--- config.mk ---
export PLATFORM = ihp-sg13g2
export DESIGN_NAME = armleocpu_decode_queue
export DESIGN_NICKNAME = d
export VERILOG_FILES = /design/src/rtl/armleocpu_decode_queue.sv
export SDC_FILE = /design/constraint.sdc
export NUM_CORES = 1
export LEC_CHECK = 0
export BUFFER_PORTS_ARGS = -buffer_cell sg13g2_buf_2
export CAP_MARGIN = 20
export CORE_AREA = 25 25 374 307
export CTS_BUF_LIST = sg13g2_buf_4
export DETAILED_ROUTE_END_ITERATION = 6
export DIE_AREA = 0 0 399 332
export HOLD_SLACK_MARGIN = 0.12
export PLACE_DENSITY = 0.59
export SETUP_SLACK_MARGIN = 0.02
export SYNTH_ARGS = -nofsm -noshare
export SYNTH_HDL_FRONTEND = slang
export SYNTH_SLANG_ARGS = --single-unit
--- constraint.sdc ---
create_clock -name clk -period 2.7 [get_ports clk]
set_clock_uncertainty 0.1 [all_clocks]
set_input_delay 0.675 -clock clk [delete_from_list [all_inputs] [get_ports clk]]
set_output_delay 0.675 -clock clk [all_outputs]
set_load 0.01 [all_outputs]
--- src/rtl/armleocpu_decode_queue.sv ---
// armleocpu_decode_queue: decode stage between fetch and execute.
// Buffers up to DEPTH fetched instructions and issues them from the FIFO head.
// The issue strobes the register-file reads. Issue stalls for one cycle on a
// read-after-write match with the instruction retiring in execute.
// Execute flush/branch commands are forwarded to fetch, and all buffered work is dropped.
// Optional feature macro: ARMLEOCPU_DECODE_RS_USAGE_EN.
//   - Defined: rs1/rs2 usage is decoded from the opcode.
//   - Undefined: every instruction is treated as reading both source registers.

`ifndef ARMLEOCPU_E2D_CMD_WIDTH
`define ARMLEOCPU_E2D_CMD_WIDTH 2
`endif
`ifndef ARMLEOCPU_E2D_CMD_NONE
`define ARMLEOCPU_E2D_CMD_NONE 2'd0
`endif
`ifndef ARMLEOCPU_E2D_CMD_FLUSH
`define ARMLEOCPU_E2D_CMD_FLUSH 2'd1
`endif
`ifndef ARMLEOCPU_E2D_CMD_START_BRANCH
`define ARMLEOCPU_E2D_CMD_START_BRANCH 2'd2
`endif
`ifndef ARMLEOCPU_D2F_CMD_WIDTH
`define ARMLEOCPU_D2F_CMD_WIDTH 2
`endif
`ifndef ARMLEOCPU_D2F_CMD_NONE
`define ARMLEOCPU_D2F_CMD_NONE 2'd0
`endif
`ifndef ARMLEOCPU_D2F_CMD_FLUSH
`define ARMLEOCPU_D2F_CMD_FLUSH 2'd1
`endif
`ifndef ARMLEOCPU_D2F_CMD_START_BRANCH
`define ARMLEOCPU_D2F_CMD_START_BRANCH 2'd2
`endif

module armleocpu_decode_queue #(
    parameter int DEPTH = 4,
    parameter int CW    = $clog2(DEPTH + 1)
) (
    input  logic                                clk,
    input  logic                                rst_n,

    output logic                                dbg_pipeline_busy,
    output logic [CW-1:0]                       dbg_queue_count,

    output logic                                rs1_read,
    output logic [4:0]                          rs1_raddr,
    output logic                                rs2_read,
    output logic [4:0]                          rs2_raddr,

    output logic                                d2e_valid,
    output logic [31:0]                         d2e_instr,
    output logic [31:0]                         d2e_pc,
    output logic [3:0]                          d2e_resp,

    input  logic                                e2d_ready,
    input  logic [`ARMLEOCPU_E2D_CMD_WIDTH-1:0] e2d_cmd,
    input  logic [31:0]                         e2d_branchtarget,
    input  logic                                e2d_rd_write,
    input  logic [4:0]                          e2d_rd_waddr,

    input  logic                                f2d_valid,
    input  logic [31:0]                         f2d_instr,
    input  logic [31:0]                         f2d_pc,
    input  logic [3:0]                          f2d_resp,
    output logic                                d2f_ready,
    output logic [`ARMLEOCPU_D2F_CMD_WIDTH-1:0] d2f_cmd,
    output logic [31:0]                         d2f_branchtarget
);

    localparam int PW    = (DEPTH > 1) ? $clog2(DEPTH) : 1;
    localparam int D2F_W = `ARMLEOCPU_D2F_CMD_WIDTH;

    logic [31:0]    instr_mem [DEPTH];
    logic [31:0]    pc_mem    [DEPTH];
    logic [3:0]     resp_mem  [DEPTH];

    logic [PW-1:0]  wr_ptr_reg;
    logic [PW-1:0]  rd_ptr_reg;
    logic [CW-1:0]  count_reg;
    logic           d2e_valid_reg;
    logic [31:0]    d2e_instr_reg;
    logic [31:0]    d2e_pc_reg;
    logic [3:0]     d2e_resp_reg;

    logic           empty;
    logic           full;
    logic           cmd_active;
    logic           push;
    logic           issue;
    logic           hazard;
    logic [31:0]    head_instr;
    logic           rs1_used;
    logic           rs2_used;

    assign empty      = (count_reg == '0);
    assign full       = (count_reg == CW'(DEPTH));
    // Reset masks the command path so fetch sees NONE while rst_n is low.
    assign cmd_active = rst_n && e2d_ready && (e2d_cmd != `ARMLEOCPU_E2D_CMD_NONE);
    assign d2f_ready  = rst_n && (cmd_active || !full);
    assign push       = f2d_valid && d2f_ready && !cmd_active;

    // The head reads as zero when empty, so register addresses idle at x0.
    assign head_instr = empty ? 32'd0 : instr_mem[rd_ptr_reg];
    assign rs1_raddr  = head_instr[19:15];
    assign rs2_raddr  = head_instr[24:20];

    // Source-register usage of the head instruction.
    always_comb begin
        rs1_used = 1'b1;
        rs2_used = 1'b1;
`ifdef ARMLEOCPU_DECODE_RS_USAGE_EN
        // LUI, AUIPC and JAL have no rs1. Only OP, STORE, BRANCH and AMO read rs2.
        rs1_used = !(head_instr[6:0] inside {7'b0110111, 7'b0010111, 7'b1101111});
        rs2_used =   head_instr[6:0] inside {7'b0110011, 7'b0100011, 7'b1100011, 7'b0101111};
`endif
    end

    // The register file commits the retiring write on this edge, so a matching read stalls one cycle.
    assign hazard = e2d_ready && e2d_rd_write && (e2d_rd_waddr != 5'd0) &&
                    (((e2d_rd_waddr == rs1_raddr) && rs1_used) ||
                     ((e2d_rd_waddr == rs2_raddr) && rs2_used));

    assign issue = rst_n && !empty && (!d2e_valid_reg || e2d_ready) && !hazard && !cmd_active;

    assign rs1_read = issue && rs1_used;
    assign rs2_read = issue && rs2_used;

    assign d2f_cmd          = cmd_active ? D2F_W'(e2d_cmd) : `ARMLEOCPU_D2F_CMD_NONE;
    assign d2f_branchtarget = e2d_branchtarget;

    assign d2e_valid         = d2e_valid_reg;
    assign d2e_instr         = d2e_instr_reg;
    assign d2e_pc            = d2e_pc_reg;
    assign d2e_resp          = d2e_resp_reg;
    assign dbg_queue_count   = count_reg;
    assign dbg_pipeline_busy = !empty || d2e_valid_reg;

    // FIFO storage write. There is no reset because occupancy is tracked by count.
    always_ff @(posedge clk) begin
        if (push) begin
            instr_mem[wr_ptr_reg] <= f2d_instr;
            pc_mem[wr_ptr_reg]    <= f2d_pc;
            resp_mem[wr_ptr_reg]  <= f2d_resp;
        end
    end

    // Pointers, occupancy and the d2e issue slot.
    always_ff @(posedge clk) begin
        if (!rst_n) begin
            wr_ptr_reg    <= '0;
            rd_ptr_reg    <= '0;
            count_reg     <= '0;
            d2e_valid_reg <= 1'b0;
            d2e_instr_reg <= 32'd0;
            d2e_pc_reg    <= 32'd0;
            d2e_resp_reg  <= 4'd0;
        end else if (cmd_active) begin
            // A flush or branch discards everything buffered, including the offered beat.
            wr_ptr_reg    <= '0;
            rd_ptr_reg    <= '0;
            count_reg     <= '0;
            d2e_valid_reg <= 1'b0;
        end else begin
            if (push) begin
                wr_ptr_reg <= wr_ptr_reg + PW'(1);
            end
            if (issue) begin
                rd_ptr_reg    <= rd_ptr_reg + PW'(1);
                d2e_valid_reg <= 1'b1;
                d2e_instr_reg <= instr_mem[rd_ptr_reg];
                d2e_pc_reg    <= pc_mem[rd_ptr_reg];
                d2e_resp_reg  <= resp_mem[rd_ptr_reg];
            end else if (e2d_ready) begin
                d2e_valid_reg <= 1'b0;
            end
            if (push && !issue) begin
                count_reg <= count_reg + CW'(1);
            end else if (issue && !push) begin
                count_reg <= count_reg - CW'(1);
            end
        end
    end

endmodule

---- Word level (Yosys, flattened, before mapping) ----
Memories as Yosys holds them, arrays and structs flattened. A register that Yosys moved wholly into a read port is not among the register bits.
Cells that the tools add are included.
cells by class
  add/sub/neg operators ................... 4
  multiply operators ...................... 0
  div/mod/pow operators ................... 0
  $lt $le $gt $ge ......................... 0
  eq/ne operators ......................... 3
  shift operators ......................... 0
  muxes and demuxes ....................... 10
  bitwise gates (word level) .............. 2
  reduce and logical (&&, ||, !) cells .... 34
operators with widths
  cell                 count
  $mux 25              1
  $logic_and 1x1->1    14
  $eq 5x5->1           2
  $logic_not 1->1      9
  $mux 2               3
  $mux 3               2
  $reduce_bool 2->1    3
  $reduce_bool 5->1    1
  $add 2x1->2 const B  2
  $logic_or 1x1->1     4
  $mux 1               4
  $add 3x1->3 const B  1
  $eq 3x3->1 const B   1
  $logic_not 3->1      1
  $sub 3x1->3 const B  1
  $not 1->1            2
  $reduce_and 2->1     1
  $reduce_or 2->1      1
word-level totals
  register bits ........................... 40
  bits in latches ......................... 0
  memory bits (writable) .................. 272
  bits in read-only memories .............. 0
  output and inout port bits .............. 120
  logic and storage cells ................. 61
  memories kept ........................... 3
memory list
  name       words  width  read ports  clocked after Yosys merged registers in  wr ports  line  RTL
  instr_mem  4      32     1           1                                        1         73    logic [31:0] instr_mem [DEPTH];
  pc_mem     4      32     1           1                                        1         74    logic [31:0] pc_mem [DEPTH];
  resp_mem   4      4      1           1                                        1         75    logic [3:0] resp_mem [DEPTH];

---- Longest topological paths before layout ----
Gate-level depths: netlist of run 1.
  depth after elaboration ................. 11
  mapped depth ............................ 13
  gate-level depth less buffers ........... 7

---- Least setup slack after synthesis of run 1 ----
OpenSTA, ideal clock, no wires.
  path kind ............................... input port to output port
  start point ............................. input e2d_rd_waddr[0]
  end point ............................... output rs2_read
  arrival time ............................ 1.737 ns
  path slack .............................. 0.188 ns
  stages on the path ...................... 9
  cells stage by stage .................... nor3_1 > mux2_1 > or4_1 > nor4_2 > a221oi_1 > buf_8 > buf_16 > buf_16 > buf_1
on the way
  longest elaborated chain between the ends .. 6
ends and longest elaborated chain
  what                                                   line      RTL
  start: declaration                                     59        input logic [4:0] e2d_rd_waddr,
  $eq 5x5->1, or another cell as far along               120       (((e2d_rd_waddr == rs1_raddr) && rs1_used) ||
  $logic_or 1x1->1 or $logic_and 1x1->1 (tied branches)  120, 119
  $logic_and 1x1->1 *                                    119       assign hazard = e2d_ready && e2d_rd_write && (e2d_rd_waddr != 5'd0) &&
  $logic_not 1->1 *                                      123       assign issue = rst_n && !empty && (!d2e_valid_reg || e2d_ready) && !hazard && !cmd_active;
  $logic_and 1x1->1 * (2 in a row)                       123
  end: declaration                                       47        output logic rs2_read,
Every way passes the cells marked *; elsewhere a longest branch is shown, timed or not.

==> run metrics, run 1 <==
routed length per placed instance 32.1 um; clock tree from TritonCTS done; Initial Util 29.7%; DR DRC count 0; Seq pwr share 67.8%; Post-DP Area 32700 um2; max-fanout violation count 1; min-delay worst type reg2reg; dpl hpwl 41500 um; overall global routing resource usage 5.39%; CP Cell Sequence buf_8 -> mux4_1 -> buf_1 -> o21ai_1 -> nand2_1 -> nand3_1 -> a221oi_1 -> buf_2 -> buf_2; Finished Cell Area 34400 um2; Die Ht 332 um; Regs by FF count instr_mem (128), pc_mem (128); Critical Path RT 1.92 ns; Skew-Pair Late Insertion Delay 0.47 ns; port bufs 167; share of layout cells above drive strength 1 18.4%; RSZ-0062 raised after global routing yes; total power draw 11.5 mW; pin slew with the least headroom to its limit 0.459 ns; switch share 16.6%; H-Tree Level Count 4; non-filler instance count after layout 1716; DR iter-0 viols 376; Clk pwr share 23.6%; Startpoint Class flip-flop; CORE AREA 97500 um2; P_sw 1.90 mW; Seq cells post-synth 350; Pwr Density 333 nW/um2; TritonCTS buffer count 82; DRT antenna net count 0; Worst Setup Path Type reg2out; Crit path buffers/inverters 4; most used cell, CP buf_2; Mean Syn Cell Area 27.3 um2; Worst path slowest cell mux4_1; Worst path top cell family by delay buffers and inverters; router iterations before antenna repair 4; worst vdd ir 0.00428 V; crit end category output port; Rows 74; Final Util 35.3%; routability cong. 0.481; antenna violations before repair 1; Final Setup Violations 0; slowest stage delay, CP 0.30 ns; min cycle time layout 2.55 ns; Tapcells 0; synthesized instance count 1061; die area 132000 um2; failing checks max-fanout violations; synth-to-layout area growth 19.0%; WL final 55200 um; largest net degree at the start of global routing 17; outcome complete, but fails checks; max-cap check violation count 0; gr ovfl total 0; Logic pwr share 8.5%; Pins Over Slew Limit 0; clk buf depth 3; YS warnings 1; # clock sinks 350; Power Internal 9.55 mW; post-synthesis sequential area ratio 59.3%; FMAX 392 MHz; global-route wire length before repair 81800 um; Distinct cells, synth 33; DR vias 9212; vias in the first global route 10400; Hold-fix buffers, CTS 0; top_reg_cell synth dfrbpq_1; chip width 399 um; Static Leak 4120 nW; Net count, final 1783; Post-Place Cells 1578; Critical Path Fanout Max 6; Setup TNS 0 ns; Root Driver buf_4; Post-Syn Area 28900 um2; Worst Hold Launch pc_mem[0][9]$_DFFE_PP_; IO Pins 232; data arrival time of the critical path 1.77 ns; diode count 0; layout filler cell count 6031; Via density 5.37; clock-pin slew on the worst setup and hold paths 0.04 ns; Slew HR 81.7%; Final Hold Viols 0; crit share post-route 94.4%
-- area by class of cell --
cell class	count	area, um2	area share [%]
sequential	350	17100	49.8
multi-input combinational	591	10500	30.6
tie	350	2540	7.38
timing repair buffer	284	2540	7.37
clock buffer	97	1410	4.09
clock inverter	32	198	0.575
inverter	12	67.1	0.195
-- cells in the final DEF (no fill, tap or decap), types with 9 or more instances in the layout --
cell      instances
tiehi           350
mux2_1          349
dfrbpq_1        348
buf_2           191
buf_4           108
and2_1           81
buf_1            79
mux4_1           66
inv_1            34
nand2_1          15
nor2_1           12
nand3_1          12
a21oi_1           9
-- Yosys cell counts (2+ instances only) --
library cell,number,share of area (%)
a21oi_1,9,0.28
nor2_1,12,0.30
a221oi_1,3,0.15
buf_4,9,0.45
and3_1,4,0.18
mux4_1,66,8.7
nand2_1,15,0.38
nand3_1,12,0.38
nand3b_1,2,0.088
and4_1,3,0.15
buf_8,9,0.73
o21ai_1,4,0.13
buf_2,29,0.91
mux2_1,349,22
inv_1,12,0.23
xnor2_1,5,0.25
buf_1,56,1.4
dfrbpq_1,350,59
and2_1,81,2.5
nand2b_1,8,0.25
a21o_1,2,0.088
nor3_1,6,0.19
nand4_1,2,0.075
buf_16,4,0.63
-- worst register-to-register path: stages (launching register included) --
cell	delay (ns)
dfrbpq_2	0.21
buf_8	0.10
mux4_1	0.31
buf_1	0.12
o21ai_1	0.07
nand2_1	0.05
nand3_1	0.09
a221oi_1	0.14
buf_2	0.13
buf_1	0.08
buf_1	0.09
buf_2	0.16
buf_1	0.23
mux2_1	0.21
and2_1	0.08
-- per-layer routing --
| layer | GRT usage, % | routed length (um) | vias up |
|---|---|---|---|
| Metal5 | 0 | 0 | - |
| Metal4 | 0.125 | 554 | 0 |
| Metal3 | 8.54 | 23200 | 58 |
| Metal2 | 13.4 | 31400 | 4089 |
| Metal1 | - | - | 5065 |
-- logic make-up after synthesis --
kind of cell              count (synthesis)  share of synthesized area [%]
xor gates and xnor gates                  6                          0.301
AOI/OAI and AO/OA                        19                          0.683
DFF                                     350                           59.3
buffers and inverters                   119                           4.35
and+or+nand+nor                         151                           4.81
muxes                                   415                           30.6
other                                     1                         0.0251
-- final timing paths --
path	to	depth (start not counted)	slack [ns]
setup / recovery	rs1_read	9	0.15
hold / removal	pc_mem[0][9]$_DFFE_PP_	1	0.22
setup reg to reg	d2e_pc[30]$_SDFFE_PN0P_	14	0.44
hold reg to reg	pc_mem[0][9]$_DFFE_PP_	1	0.22
-- repair_timing --
item                                   in CTS  in global routing
endpoints found under the hold margin       0                  0
setup buffers                               3                  6
setup endpoints to repair                   2                  2
resized for setup                           3                  4
pin swaps                                   1                  1
-- through the flow --
step / setup slack (ns) / hold slack [ns]
6_report: 0.150 / 0.217
5_1_grt: -0.0272 / 0.203
4_1_cts: 0.0237 / 0.222
3_5_place_dp: 0.0999 / 0.209
3_3_place_gp: 0.141 / 0.208
2_1_floorplan: 0.188 / 0.199
-- power by group through the flow --
stage / registers, mW / clock network [mW] / logic (mW)
floorplan: 7.81 / 0 / 0.737
global placement: 7.86 / 0 / 0.960
detailed placement: 7.87 / 0 / 0.968
CTS: 7.77 / 2.79 / 0.979
global route: 7.80 / 3.04 / 1.07
finish: 7.77 / 2.71 / 0.976
No activity file was read; power rests on OpenSTA's default activity.
==> inputs of run 2 (changes only) <==
--- a/config.mk
+++ b/config.mk
@@ -7,12 +7,12 @@
 export LEC_CHECK = 0
 export BUFFER_PORTS_ARGS = -buffer_cell sg13g2_buf_2
 export CAP_MARGIN = 20
-export CORE_AREA = 25 25 374 307
+export CORE_AREA = 25 25 337 340
 export CTS_BUF_LIST = sg13g2_buf_4
 export DETAILED_ROUTE_END_ITERATION = 6
-export DIE_AREA = 0 0 399 332
+export DIE_AREA = 0 0 362 365
 export HOLD_SLACK_MARGIN = 0.12
-export PLACE_DENSITY = 0.59
+export PLACE_DENSITY = 0.47
 export SETUP_SLACK_MARGIN = 0.02
 export SYNTH_ARGS = -nofsm -noshare
 export SYNTH_HDL_FRONTEND = slang
==> run metrics, run 2 (same netlist as run 1, synthesis figures left out) <==
outcome complete, but fails checks (unchanged); failing checks max-fanout violations (unchanged); Skew-Pair Late Insertion Delay 0.52 ns (was 0.47 ns); largest net degree at the start of global routing 17 (unchanged); Initial Util 30.0% (was 29.7%); Final Hold Viols 0 (unchanged); routed length per placed instance 32.9 um (was 32.1 um); layout filler cell count 6021 (was 6031); CP Cell Sequence buf_2 -> mux4_1 -> xnor2_1 -> a21oi_1 -> and4_1 -> a221oi_1 -> buf_8 -> buf_8 (was buf_8 -> mux4_1 -> buf_1 -> o21ai_1 -> nand2_1 -> nand3_1 -> a221oi_1 -> buf_2 -> buf_2); register area 17100 um2 (unchanged); highest-count cells in the layout ignoring fill and taps tiehi, mux2_1, dfrbpq_1 (unchanged); crit end category output port (unchanged); synth-to-layout area growth 19.6% (was 19.0%); multi-input combinational cell area 10500 um2 (unchanged); H-Tree Level Count 4 (unchanged); clock tree from TritonCTS done (unchanged); clk buf depth 3 (unchanged); dpl hpwl 42900 um (was 41500 um); # clock sinks 350 (unchanged); DR iter-0 viols 320 (was 376); Finished Cell Area 34600 um2 (was 34400 um2); DR DRC count 0 (unchanged); chip width 362 um (was 399 um); die area 132000 um2 (about the same); max-cap check violation count 0 (unchanged); global-route wire length before repair 83600 um (was 81800 um); max-fanout violation count 1 (unchanged); Via density 5.34 (was 5.37); Tapcells 0 (unchanged); diode count 0 (unchanged); DRT antenna net count 0 (unchanged); FMAX 372 MHz (was 392 MHz); Pwr Density 333 nW/um2 (about the same); crit share post-route 99.7% (was 94.4%); min cycle time layout 2.69 ns (was 2.55 ns); Post-DP Area 32700 um2 (unchanged); IO Pins 232 (unchanged); gr ovfl total 0 (unchanged); share of layout cells above drive strength 1 18.4% (about the same); final hold slack 0.218 ns (was 0.217 ns); pin slew with the least headroom to its limit 0.467 ns (was 0.459 ns); Startpoint Class flip-flop (unchanged); Critical Path RT 1.92 ns (about the same); CORE AREA 96600 um2 (was 97500 um2); RSZ-0062 raised after global routing yes (unchanged); routability cong. 0.536 (was 0.481); vias in the first global route 10700 (was 10400); Slew HR 81.4% (was 81.7%); Final Setup Violations 0 (unchanged); data arrival time of the critical path 1.92 ns (was 1.77 ns); Critical Path Fanout Max 3 (was 6); Pins Over Slew Limit 0 (unchanged); DR vias 9262 (was 9212); router iterations before antenna repair 4 (unchanged); overall global routing resource usage 5.73% (was 5.39%); slowest stage delay, CP 0.29 ns (was 0.30 ns); Root Driver buf_4 (unchanged); Regs by FF count instr_mem (128), pc_mem (128) (unchanged); most used cell, CP buf_8 (was buf_2); Worst path slowest cell mux4_1 (unchanged); Static Leak 4040 nW (was 4120 nW); Die Ht 365 um (was 332 um); clock-pin slew on the worst setup and hold paths 0.04 ns (about the same); Net count, final 1798 (was 1783); Worst Setup Path Type reg2out (unchanged); antenna violations before repair 0 (was 1); WL final 57000 um (was 55200 um); worst vdd ir 0.00412 V (was 0.00428 V); min-delay worst type reg2reg (unchanged); TritonCTS buffer count 87 (was 82); port bufs 167 (unchanged); Worst Hold Launch instr_mem[2][27]$_DFFE_PP_ (was pc_mem[0][9]$_DFFE_PP_); most common cell after layout, fill and taps aside tiehi (unchanged); Rows 82 (was 74)
[run 2: critical path, delay by kind of cell, from the launching register on]
kind	cells	cell delay [ns]
buffers and inverters	3	0.35
and+or+nand+nor	1	0.10
AOI/OAI and AO/OA	2	0.31
xor gates and xnor gates	1	0.11
DFF	1	0.24
muxes	1	0.29
[run 2: repair_timing]
| action | CTS | global route |
|---|---|---|
| hold endpoints to repair | 0 | 0 |
| pin swaps | 3 | 4 |
| resized for setup | 10 | 5 |
| hold buffers | 0 | 0 |
| endpoints found under the setup margin | 2 | 17 |
| setup buffers | 10 | 6 |
| cloned | 0 | 0 |
[run 2: cell type report]
class / count / share of cell area, %
multi-input cells: 591 / 30.4
tie cells: 350 / 7.34
flip-flops and latches: 350 / 49.6
inverters: 12 / 0.189
repair buffers: 294 / 7.71
clock buffers: 97 / 4.07
clock inverters: 39 / 0.718
[run 2: worst paths after layout]
path                                      to  slack, ns  depth (start not counted)
setup / recovery                    rs1_read      0.009                          8
hold / removal    instr_mem[2][27]$_DFFE_PP_       0.22                          1
setup reg to reg     d2e_pc[15]$_SDFFE_PN0P_       0.27                         12
hold reg to reg   instr_mem[2][27]$_DFFE_PP_       0.22                          1
[run 2: report_power, final]
| part | internal [mW] | switching (mW) | total, mW |
|---|---|---|---|
| sequential | 7.61 | 0.161 | 7.77 |
| clock | 1.37 | 1.40 | 2.77 |
| combinational | 0.585 | 0.400 | 0.985 |
[run 2: metrics by stage]
stage                     worst slack, ns  instances  power (mW)  utilization, %  setup TNS, ns
final                             0.00922       1733        11.5            35.8              0
after global routing               -0.179       1733        12.0            35.8         -0.358
after CTS                         -0.0757       1728        11.6            35.8         -0.151
after detailed placement            0.114       1582        8.84            33.9              0
after global placement              0.118       1582        8.84            33.9              0
after floorplan                     0.188       1410        8.54               -              0
[run 2: per-layer routing]
layer / track usage (%) / wire, um / up-vias
Metal5: 0 / 0 / -
Metal4: 0.0224 / 155 / 0
Metal3: 11.1 / 30600 / 34
Metal2: 11.8 / 26200 / 4133
Metal1: - / - / 5095
==> inputs of run 3 (changes only) <==
--- a/config.mk
+++ b/config.mk
@@ -7,13 +7,14 @@
 export LEC_CHECK = 0
 export BUFFER_PORTS_ARGS = -buffer_cell sg13g2_buf_2
 export CAP_MARGIN = 20
-export CORE_AREA = 25 25 337 340
+export CORE_AREA = 25 25 367 370
 export CTS_BUF_LIST = sg13g2_buf_4
 export DETAILED_ROUTE_END_ITERATION = 6
-export DIE_AREA = 0 0 362 365
+export DIE_AREA = 0 0 392 395
 export HOLD_SLACK_MARGIN = 0.12
-export PLACE_DENSITY = 0.47
+export PLACE_DENSITY = 0.4
 export SETUP_SLACK_MARGIN = 0.02
+export SLEW_MARGIN = 30
 export SYNTH_ARGS = -nofsm -noshare
 export SYNTH_HDL_FRONTEND = slang
 export SYNTH_SLANG_ARGS = --single-unit
==> run metrics, run 3 (same netlist as run 1, synthesis figures left out) <==
Metal4 global-route usage 0.00272% (was 0.0224%); routability cong. 0.511 (was 0.536); layout filler cell count 7562 (was 6021); Metal2 Usage GRT 11.3% (was 11.8%); Clk pwr share 24.0% (about the same); failing checks max-fanout violations (unchanged); Critical Path Fanout Max 4 (was 3); Via density 5.33 (was 5.34); register area 17100 um2 (unchanged); RSZ-0062 raised after global routing yes (unchanged); clock tree from TritonCTS done (unchanged); FMAX 379 MHz (was 372 MHz); Static Leak 5260 nW (was 4040 nW); Regs by FF count instr_mem (128), pc_mem (128) (unchanged); WL final 59500 um (was 57000 um); IO Pins 232 (unchanged); # clock sinks 350 (unchanged); worst vdd ir 0.00550 V (was 0.00412 V); vias in the first global route 10700 (about the same); CP Cell Sequence buf_8 -> buf_8 -> mux4_1 -> a22oi_1 -> a21oi_1 -> nor4_2 -> a221oi_1 -> buf_2 -> buf_16 -> buf_8 (was buf_2 -> mux4_1 -> xnor2_1 -> a21oi_1 -> and4_1 -> a221oi_1 -> buf_8 -> buf_8); antenna violations before repair 1 (was 0); clk buf depth 3 (unchanged); Final Hold Viols 0 (unchanged); DR DRC count 0 (unchanged); synth-to-layout area growth 20.0% (was 19.6%); Slew HR 82.2% (was 81.4%); most used cell, CP buf_8 (unchanged); diode count 0 (unchanged); Critical Path RT 1.92 ns (about the same); Worst Setup Path Type reg2out (unchanged); Seq pwr share 67.3% (was 67.4%); max-fanout violation count 1 (unchanged); Rows 90 (was 82); port bufs 167 (unchanged); dpl hpwl 43800 um (was 42900 um); die area 155000 um2 (was 132000 um2); Root Driver buf_4 (unchanged); chip width 392 um (was 362 um); DRT antenna net count 0 (unchanged); Pwr Density 332 nW/um2 (was 333 nW/um2); Final Setup Violations 0 (unchanged); share of layout cells above drive strength 1 18.9% (was 18.4%); TritonCTS buffer count 88 (was 87); min cycle time layout 2.64 ns (was 2.69 ns); Pins Over Slew Limit 0 (unchanged); Worst path top cell family by delay buffers and inverters (unchanged); highest-count cells in the layout ignoring fill and taps tiehi, mux2_1, dfrbpq_1 (unchanged); Net count, final 1802 (was 1798); outcome complete, but fails checks (unchanged); clock-pin slew on the worst setup and hold paths 0.04 ns (about the same); Skew-Pair Late Insertion Delay 0.52 ns (about the same); min-delay worst type reg2reg (unchanged); Tapcells 0 (unchanged); data arrival time of the critical path 1.86 ns (was 1.92 ns); pin slew with the least headroom to its limit 0.447 ns (was 0.467 ns); Startpoint Class flip-flop (unchanged); most common cell after layout, fill and taps aside tiehi (unchanged); slowest stage delay, CP 0.25 ns (was 0.29 ns); router iterations before antenna repair 4 (unchanged); H-Tree Level Count 4 (unchanged); Die Ht 395 um (was 365 um); post-route worst setup slack 0.0632 ns (was 0.00922 ns); DR iter-0 viols 279 (was 320); final hold slack 0.217 ns (was 0.218 ns); crit share post-route 97.7% (was 99.7%); Worst path slowest cell mux4_1 (unchanged); routed length per placed instance 34.3 um (was 32.9 um); Crit path buffers/inverters 5 (was 3); P_sw 1.98 mW (was 1.96 mW); Power Internal 9.57 mW (about the same); gr ovfl total 0 (unchanged); CORE AREA 116000 um2 (was 96600 um2); overall global routing resource usage 5.08% (was 5.73%); GRT Metal3 Usage 9.17% (was 11.1%); gr busiest metal Metal2 (unchanged); switch share 17.1% (was 17.0%); crit end category output port (unchanged); Hold-fix buffers, CTS 0 (unchanged); Logic pwr share 8.6% (was 8.5%); multi-input combinational cell area 10500 um2 (unchanged); Initial Util 24.9% (was 30.0%); Place WS 0.00875 ns (was 0.114 ns); global-route wire length before repair 86400 um (was 83600 um); largest net degree at the start of global routing 17 (unchanged); DR vias 9235 (was 9262); max-cap check violation count 0 (unchanged)
-- run 3: final cells by class --
| cell class | count | share of cell area (%) |
|---|---|---|
| Clock inverter | 37 | 0.627 |
| Sequential cell | 350 | 49.4 |
| Inverter | 12 | 0.188 |
| Clock buffer | 97 | 4.05 |
| Tie cell | 350 | 7.31 |
| Multi-Input combinational cell | 591 | 30.3 |
| Timing Repair Buffer | 297 | 8.15 |
-- run 3: path summary, 6_finish.rpt --
| check | start | end | slack (ns) | cells past startpoint |
|---|---|---|---|---|
| setup / recovery | flip-flop | rs2_read | 0.06 | 10 |
| hold / removal | pc_mem[2][26]$_DFFE_PP_ | pc_mem[2][26]$_DFFE_PP_ | 0.22 | 1 |
| setup reg to reg | flip-flop | d2e_pc[2]$_SDFFE_PN0P_ | 0.17 | 16 |
| hold reg to reg | pc_mem[2][26]$_DFFE_PP_ | pc_mem[2][26]$_DFFE_PP_ | 0.22 | 1 |
-- run 3: repair_timing --
item,CTS,global route
resized for setup,14,2
pin swaps,3,4
setup endpoints to repair,2,30
setup buffers,21,3
-- run 3: per-stage QoR --
step | TNS (ns) | cell area (um2) | util [%] | cells | power [mW]
after floorplan | 0 | 31500 | - | 1410 | 8.54
after global placement | 0 | 32800 | 28.2 | 1576 | 8.85
after detailed placement | 0 | 32800 | 28.2 | 1576 | 8.85
after CTS | -0.145 | 34700 | 29.9 | 1731 | 11.7
after global routing | -1.19 | 34700 | 29.9 | 1734 | 12.0
final | 0 | 34700 | 29.9 | 1734 | 11.5
-- run 3: layer usage --
metal / wire (um) / vias to the layer above / share of wire (%)
Metal4: 147 / 2 / 0.25
Metal5: 14 / - / 0.024
Metal2: 30100 / 4085 / 51
Metal1: - / 5117 / -
Metal3: 29200 / 31 / 49
-- run 3: power by group through the flow --
stage	Clock [mW]	Sequential [mW]	Combinational (mW)
floorplan	0	7.81	0.737
global placement	0	7.87	0.986
detailed placement	0	7.87	0.982
CTS	2.88	7.78	1.02
global route	3.12	7.81	1.11
finish	2.78	7.77	0.998
